--- src/rtl/lsu_pkg.sv ---
// Shared types and helpers for the load/store sequencer: opcodes, FSM states,
// access sizes and the alignment rule.
package lsu_pkg;

    typedef enum logic [2:0] {
        OpLb  = 3'd0,
        OpLh  = 3'd1,
        OpLw  = 3'd2,
        OpLbu = 3'd3,
        OpLhu = 3'd4,
        OpSb  = 3'd5,
        OpSh  = 3'd6,
        OpSw  = 3'd7
    } lsu_op_e;

    typedef enum logic [1:0] {
        StIdle,
        StAccess,
        StDone
    } lsu_state_e;

    typedef enum logic [1:0] {
        SzByte,
        SzHalf,
        SzWord
    } lsu_size_e;

    function automatic lsu_size_e op_size(lsu_op_e op);
        case (op)
            OpLb, OpLbu, OpSb: return SzByte;
            OpLh, OpLhu, OpSh: return SzHalf;
            default:           return SzWord;
        endcase
    endfunction

    function automatic logic is_store(lsu_op_e op);
        return (op == OpSb) || (op == OpSh) || (op == OpSw);
    endfunction

    function automatic logic is_aligned(lsu_op_e op, logic [1:0] addr_lo);
        case (op_size(op))
            SzByte:  return 1'b1;
            SzHalf:  return ~addr_lo[0];
            default: return addr_lo == 2'b00;
        endcase
    endfunction

endpackage

--- src/rtl/load_store_seq_if.sv ---
// Memory-side request/acknowledge bus of the load/store sequencer.
interface load_store_seq_if #(
    parameter int unsigned DATA_WIDTH = 32,
    parameter int unsigned ADDR_WIDTH = 32
);
    logic                    MemReq;
    logic                    MemWE;
    logic [ADDR_WIDTH-1:0]   MemAddr;
    logic [DATA_WIDTH/8-1:0] MemByteEn;
    logic [DATA_WIDTH-1:0]   MemWData;
    logic                    MemAck;
    logic [DATA_WIDTH-1:0]   MemRData;

    modport master (
        output MemReq, MemWE, MemAddr, MemByteEn, MemWData,
        input  MemAck, MemRData
    );

    modport slave (
        input  MemReq, MemWE, MemAddr, MemByteEn, MemWData,
        output MemAck, MemRData
    );
endinterface

--- src/rtl/load_extend.sv ---
// Picks the addressed lane(s) out of a memory word and sign/zero-extends them
// to the full data width according to the load opcode.
module load_extend
    import lsu_pkg::*;
#(
    parameter int unsigned DATA_WIDTH = 32
) (
    input  logic [DATA_WIDTH-1:0]             rdata,
    input  logic [$clog2(DATA_WIDTH/8)-1:0]   lane,
    input  lsu_op_e                           op,
    output logic [DATA_WIDTH-1:0]             result
);
    localparam int unsigned LaneW = $clog2(DATA_WIDTH / 8);

    logic [DATA_WIDTH-1:0] shifted;

    always_comb begin
        shifted = rdata >> {lane, 3'b000};
        result  = '0;
        // Sized casts of signed operands sign-extend; of unsigned, zero-extend.
        case (op)
            OpLb:    result = DATA_WIDTH'($signed(shifted[7:0]));
            OpLh:    result = DATA_WIDTH'($signed(shifted[15:0]));
            OpLw:    result = DATA_WIDTH'($signed(shifted[31:0]));
            OpLbu:   result = DATA_WIDTH'(shifted[7:0]);
            OpLhu:   result = DATA_WIDTH'(shifted[15:0]);
            default: result = '0;
        endcase
    end

    logic unused_lane_w;
    assign unused_lane_w = (LaneW == 0);

endmodule

--- src/rtl/load_store_seq.sv ---
// Single-outstanding load/store sequencer: computes the effective address,
// checks alignment, runs one memory handshake with timeout and extends loads.
module load_store_seq
    import lsu_pkg::*;
#(
    parameter int unsigned DATA_WIDTH = 32,
    parameter int unsigned ADDR_WIDTH = 32,
    parameter int unsigned TIMEOUT    = 16
) (
    input  logic                  clk,
    input  logic                  rst,
    input  logic                  Start,
    input  logic [2:0]            LoadStoreControl,
    input  logic [ADDR_WIDTH-1:0] SrcA,
    input  logic [ADDR_WIDTH-1:0] Imm,
    input  logic [DATA_WIDTH-1:0] WriteData,
    output logic                  Busy,
    output logic                  Done,
    output logic                  Error,
    output logic                  ErrMisalign,
    output logic [DATA_WIDTH-1:0] LoadResult,
    load_store_seq_if.master      mem
);
    localparam int unsigned NumLanes = DATA_WIDTH / 8;
    localparam int unsigned LaneW    = $clog2(NumLanes);
    localparam int unsigned CntW     = (TIMEOUT > 1) ? $clog2(TIMEOUT) : 1;

    lsu_state_e state_q, state_d;

    lsu_op_e               op_q;
    logic [ADDR_WIDTH-1:0] addr_q;
    logic [31:0]           wdata_q;
    logic [CntW-1:0]       cnt_q;
    logic                  err_q;
    logic                  misalign_q;
    logic [DATA_WIDTH-1:0] load_result_q;

    lsu_op_e               start_op;
    logic [ADDR_WIDTH-1:0] eff_addr;
    logic                  start_aligned;
    logic                  timeout_hit;
    logic [DATA_WIDTH-1:0] ext_data;
    logic [NumLanes-1:0]   size_mask;

    assign start_op      = lsu_op_e'(LoadStoreControl);
    assign eff_addr      = SrcA + Imm;
    assign start_aligned = is_aligned(start_op, eff_addr[1:0]);
    assign timeout_hit   = (cnt_q == CntW'(TIMEOUT - 1));

    load_extend #(
        .DATA_WIDTH (DATA_WIDTH)
    ) u_load_extend (
        .rdata  (mem.MemRData),
        .lane   (addr_q[LaneW-1:0]),
        .op     (op_q),
        .result (ext_data)
    );

    always_ff @(posedge clk or posedge rst) begin
        if (rst) begin
            state_q <= StIdle;
        end else begin
            state_q <= state_d;
        end
    end

    always_comb begin
        state_d = state_q;
        case (state_q)
            StIdle: begin
                if (Start) begin
                    state_d = start_aligned ? StAccess : StDone;
                end
            end
            StAccess: begin
                if (mem.MemAck || timeout_hit) begin
                    state_d = StDone;
                end
            end
            StDone:  state_d = StIdle;
            default: state_d = StIdle;
        endcase
    end

    always_ff @(posedge clk or posedge rst) begin
        if (rst) begin
            op_q          <= OpLb;
            addr_q        <= '0;
            wdata_q       <= '0;
            cnt_q         <= '0;
            err_q         <= 1'b0;
            misalign_q    <= 1'b0;
            load_result_q <= '0;
        end else begin
            if (state_q == StIdle && Start) begin
                op_q       <= start_op;
                addr_q     <= eff_addr;
                wdata_q    <= WriteData[31:0];
                cnt_q      <= '0;
                err_q      <= ~start_aligned;
                misalign_q <= ~start_aligned;
            end
            if (state_q == StAccess) begin
                // Ack wins over a timeout firing in the same cycle.
                if (mem.MemAck) begin
                    if (!is_store(op_q)) begin
                        load_result_q <= ext_data;
                    end
                end else if (timeout_hit) begin
                    err_q <= 1'b1;
                end else begin
                    cnt_q <= cnt_q + CntW'(1);
                end
            end
        end
    end

    always_comb begin
        size_mask = '0;
        case (op_size(op_q))
            SzByte:  size_mask = NumLanes'(1);
            SzHalf:  size_mask = NumLanes'(3);
            default: size_mask = NumLanes'(15);
        endcase
    end

    // Bus outputs are forced to zero outside ACCESS so reset drops them at once.
    always_comb begin
        Busy          = (state_q != StIdle);
        Done          = (state_q == StDone);
        Error         = Done & err_q;
        ErrMisalign   = Done & misalign_q;
        LoadResult    = load_result_q;
        mem.MemReq    = 1'b0;
        mem.MemWE     = 1'b0;
        mem.MemAddr   = '0;
        mem.MemByteEn = '0;
        mem.MemWData  = '0;
        if (state_q == StAccess) begin
            mem.MemReq    = 1'b1;
            mem.MemWE     = is_store(op_q);
            mem.MemAddr   = {addr_q[ADDR_WIDTH-1:LaneW], LaneW'(0)};
            mem.MemByteEn = size_mask << addr_q[LaneW-1:0];
            case (op_size(op_q))
                SzByte:  mem.MemWData = {NumLanes{wdata_q[7:0]}};
                SzHalf:  mem.MemWData = {(NumLanes / 2){wdata_q[15:0]}};
                default: mem.MemWData = {(NumLanes / 4){wdata_q[31:0]}};
            endcase
        end
    end

endmodule

--- src/flat_wrapper.sv ---
// flat-port wrapper written by rule: the top's interface ports become plain ports
module load_store_seq_flat import lsu_pkg::*;
#(
    parameter int unsigned DATA_WIDTH = 32,
    parameter int unsigned ADDR_WIDTH = 32,
    parameter int unsigned TIMEOUT    = 16
)
  (clk, rst, Start, LoadStoreControl, SrcA, Imm, WriteData, Busy, Done, Error, ErrMisalign, LoadResult, mem_MemReq, mem_MemWE, mem_MemAddr, mem_MemByteEn, mem_MemWData, mem_MemAck, mem_MemRData);
  load_store_seq_if #(.DATA_WIDTH(DATA_WIDTH), .ADDR_WIDTH(ADDR_WIDTH)) mem_i ();
  input  logic clk;
  input  logic rst;
  input  logic Start;
  input  logic [2:0] LoadStoreControl;
  input  logic [ADDR_WIDTH-1:0] SrcA;
  input  logic [ADDR_WIDTH-1:0] Imm;
  input  logic [DATA_WIDTH-1:0] WriteData;
  output logic Busy;
  output logic Done;
  output logic Error;
  output logic ErrMisalign;
  output logic [DATA_WIDTH-1:0] LoadResult;
  output wire logic [$bits(mem_i.MemReq)-1:0] mem_MemReq;
  output wire logic [$bits(mem_i.MemWE)-1:0] mem_MemWE;
  output wire logic [$bits(mem_i.MemAddr)-1:0] mem_MemAddr;
  output wire logic [$bits(mem_i.MemByteEn)-1:0] mem_MemByteEn;
  output wire logic [$bits(mem_i.MemWData)-1:0] mem_MemWData;
  input wire logic [$bits(mem_i.MemAck)-1:0] mem_MemAck;
  input wire logic [$bits(mem_i.MemRData)-1:0] mem_MemRData;
  assign mem_MemReq = mem_i.MemReq;
  assign mem_MemWE = mem_i.MemWE;
  assign mem_MemAddr = mem_i.MemAddr;
  assign mem_MemByteEn = mem_i.MemByteEn;
  assign mem_MemWData = mem_i.MemWData;
  assign mem_i.MemAck = mem_MemAck;
  assign mem_i.MemRData = mem_MemRData;
  load_store_seq #(.DATA_WIDTH(DATA_WIDTH), .ADDR_WIDTH(ADDR_WIDTH), .TIMEOUT(TIMEOUT)) u_core (.clk(clk), .rst(rst), .Start(Start), .LoadStoreControl(LoadStoreControl), .SrcA(SrcA), .Imm(Imm), .WriteData(WriteData), .Busy(Busy), .Done(Done), .Error(Error), .ErrMisalign(ErrMisalign), .LoadResult(LoadResult), .mem(mem_i));
endmodule
--- config.mk ---
export PLATFORM = ihp-sg13g2
export DESIGN_NAME = load_store_seq_flat
export DESIGN_NICKNAME = d
export VERILOG_FILES = /design/src/rtl/lsu_pkg.sv /design/src/rtl/load_store_seq_if.sv /design/src/rtl/load_extend.sv /design/src/rtl/load_store_seq.sv /design/src/flat_wrapper.sv
export SDC_FILE = /design/constraint.sdc
export NUM_CORES = 1
export LEC_CHECK = 0
export ABC_CLOCK_PERIOD_IN_PS = 4390
export BUFFER_PORTS_ARGS = -buffer_cell sg13g2_buf_2
export CORE_UTILIZATION = 58
export CTS_BUF_LIST = sg13g2_buf_4 sg13g2_buf_8
export CTS_CLUSTER_DIAMETER = 60
export DETAILED_ROUTE_END_ITERATION = 7
export PLACE_DENSITY = 0.95
export RECOVER_POWER = 100
export SLEW_MARGIN = 20
export SYNTH_ARGS = -nofsm -noshare
export SYNTH_HDL_FRONTEND = slang
export SYNTH_SLANG_ARGS = --single-unit
--- constraint.sdc ---
create_clock -name clk -period 4.39 [get_ports clk]
set_input_delay 0.878 -clock clk [delete_from_list [all_inputs] [get_ports clk]]
set_output_delay 0.878 -clock clk [all_outputs]
set_load 0.01 [all_outputs]
==> impl_metrics.json <==
{
  "status": "complete, but fails checks",
  "violations": "fanout limit",
  "rsz0062_at_grt": "no",
  "multi_input_area_um2": 6441,
  "wl_um": 29320,
  "syn_area_per_cell_um2": 15.06,
  "path_max_fanout": 8,
  "grt_pass1_wl_um": 45190,
  "dp_cells": 1072,
  "syn_to_final_growth_pct": 19.72,
  "mostFrequentLayoutCells": "buf_1 (173), buf_2 (131), nand2_1 (115), dfrbpq_1 (107), o21ai_1 (81)",
  "internal-power_w": 0.002921,
  "diodes": 0,
  "crit_type": "flip-flop to primary output",
  "critical-path-top-delay-family": "simple AND/OR/NAND/NOR gates",
  "num_io_pins": 241,
  "synth_top_cell_area_share_pct": 42.40,
  "cp_data_arrival_time_ps": 1920,
  "max_slew_margin_pct": 85.73,
  "drv_slew": 0,
  "die_h_um": 181.0,
  "num-fill-cells": 1036,
  "finish.instance_area_um2": 14800,
  "path_cells": "nor2b_1 > nor3_1 > a21o_1 > buf_1 > nor2_1 > buf_1 > nand2_1 > a21oi_1 > buf_1",
  "die_w_um": 181.0,
  "synth-seq-cells": 107,
  "seqPwrFrac_pct": 50.6,
  "h-tree-depth": 4,
  "grt_pass1_vias": 6713,
  "clkTransAtPathRegs_ps": 30,
  "ant_nets": 0,
  "n_tap_cell": 0,
  "critPathMaxStageDelay_ps": 280,
  "routedWlPerCell_um": 26.80,
  "final_cells": 1094,
  "synth_area_leader_cell": "dfrbpq_1",
  "max-vdd-ir-drop_mv": 5.445,
  "power.share.clock_pct": 12.1,
  "vias_per_cell": 6.106,
  "powerDensity_nw_per_um2": 288.7,
  "wl_metal3_um": 12540,
  "min_path_cells": 2,
  "worst_slew_pin_slew_ps": 357.8,
  "dieArea_um2": 32760,
  "drt_first_pass_iters": 4,
  "coreArea_um2": 20890,
  "final_nets": 1226,
  "min_period_over_period_pct": 63.81,
  "dp_hpwl_um": 24370,
  "vias": 6680,
  "switching_share_pct": 31.65,
  "drv_fanout": 1,
  "max_freq_ghz": 0.3570,
  "required_ps": 3510,
  "clock_skew_ps": 4.117,
  "layout_min_cycle_time_ps": 2801,
  "initial_core_util_pct": 59.19,
  "drc": 0,
  "port_buffers": 238,
  "grt_usage_pct": 11.78,
  "cp-end-kind": "primary output",
  "cts_setup_buffers": 0,
  "pwr-share-comb_pct": 37.3,
  "netlist-cell-type-count": 32,
  "routedLengthmetal2_um": 15560,
  "synth.area.top_cells": "dfrbpq_1 (42%), mux2_1 (9.2%), nand2_1 (6.8%)",
  "numCtsBuffers": 17,
  "drive_gt1_share_pct": 13.53,
  "cp_num_buf_inv": 3,
  "drtIter0Drc": 495,
  "seqCellArea_um2": 5242,
  "place_area_um2": 14600,
  "grt_max_degree": 17,
  "power.leakage_nw": 466.7,
  "cts_root_buffer": "buf_8",
  "clk_path_buf_depth": 2,
  "rows": 38,
  "cts_tree": "done",
  "min_path_type": "flip-flop to flip-flop",
  "slowest_stage": "nor2_1",
  "gr-total-overflow": 0,
  "ctsHoldBuffers": 0,
  "maxCapViolCount": 0,
  "worst-path-stages": 9,
  "clock_latency_ps": 230,
  "cts_resized": 0,
  "antenna_found_initial": 0,
  "yosysWarningCount": 1,
  "synthCells": 821,
  "yosysSeqAreaShare_pct": 42.40,
  "ff2ff_path_depth": 9,
  "setup_viol": 0,
  "gp_congestion": 0.5738,
  "fin_total_pwr_w": 0.004274,
  "final_hold_viol_count": 0,
  "power.switching_w": 0.001353,
  "final_common_cell": "buf_1",
  "cts_sinks": 107,
  "syn_area_um2": 12370,
  "setup_tns_ps": 0,
  "worstSetupStartpointType": "flip-flop",
  "wl_metal4_um": 1210,
  "crit_top_cell": "buf_1"
}
==> path summary, 6_finish.rpt <==
path | startpoint | endpoint | slack, ps
worst min-delay path | u_core.addr_q[13] | u_core.addr_q[13] | 280
worst min register to register | u_core.addr_q[13] | u_core.addr_q[13] | 280
max in group asynchronous | rst | u_core.LoadResult[3] | 2360
worst max register to register | u_core.state_q[1] | u_core.LoadResult[29] | 2360
min in group asynchronous | rst | u_core.wdata_q[16] | 950
worst max-delay path | u_core.op_q[0] | mem_MemWData[28] | 1590
==> cell families (layout without fill, tap and decap cells) <==
family	after synthesis	after routing	synth area share [%]
AO/OA/AOI/OAI	201	201	16.03
XOR/XNOR	63	63	7.396
buffers and inverters	97	369	5.224
flip-flops	107	107	42.40
multiplexers	63	63	9.245
other	1	2	0.05870
AND/OR/NAND/NOR	289	289	19.65
==> power by group through the flow <==
stage	clock network (W)	logic [W]	registers, W
floorplan	0	0.00103	0.00213
global placement	0	0.00159	0.00215
detailed placement	0	0.00164	0.00217
CTS	0.000521	0.00167	0.00216
global route	0.000556	0.00175	0.00220
finish	0.000515	0.00160	0.00216
==> flip-flops by register name, indices dropped and copies added, names as in the netlist <==
name / flops
u_core.state_q: 2
u_core.cnt_q: 4
u_core.LoadResult: 32
u_core.misalign_q: 1
u_core.wdata_q: 32
u_core.err_q: 1
u_core.op_q: 3
u_core.addr_q: 32
==> through the flow <==
step	hold WS (ps)	setup slack (ps)	utilization, %
2_1_floorplan	256.0	1466	-
3_3_place_gp	269.8	1683	69.88
3_5_place_dp	274.6	1619	69.88
4_1_cts	283.7	1618	71.93
5_1_grt	299.1	1429	70.86
6_report	279.4	1589	70.86
==> cell usage after synthesis, drive strengths merged <==
library cell and instances:
a21o 16, a21oi 60, a221oi 3, a22oi 41
and2 61, and3 4, and4 1, buf 54
dfrbpq 107, inv 43, mux2 63, nand2 115
nand2b 10, nand3 14, nand3b 2, nand4 4
nor2 33, nor2b 6, nor3 14, nor4 8
o21ai 81, or2 15, or3 1, or4 1
tielo 1, xnor2 32, xor2 31
==> tightest hold or removal path: cells and delay by family (launching register included) <==
kind | cells | cell delay (ps)
AO/OA/AOI/OAI | 1 | 40
flip-flops | 1 | 180
AND/OR/NAND/NOR | 1 | 30
==> layout make-up <==
class | instances | share of cell area [%]
Multi-Input combinational cell | 616 | 43.51
Tie cell | 2 | 0.09805
Clock inverter | 5 | 0.1838
Timing Repair Buffer | 304 | 16.51
Clock buffer | 17 | 2.709
Inverter | 43 | 1.581
Sequential cell | 107 | 35.41
==> metal layers <==
metal | GRT usage [%] | part of all wire, % | vias to the layer above
Metal5 | 0 | 0.017 | -
Metal3 | 17.67 | 43 | 215
Metal1 | - | - | 3408
Metal4 | 0.3008 | 4.1 | 2
Metal2 | 30.70 | 53 | 3055
(Power assumes the default switching activity.)
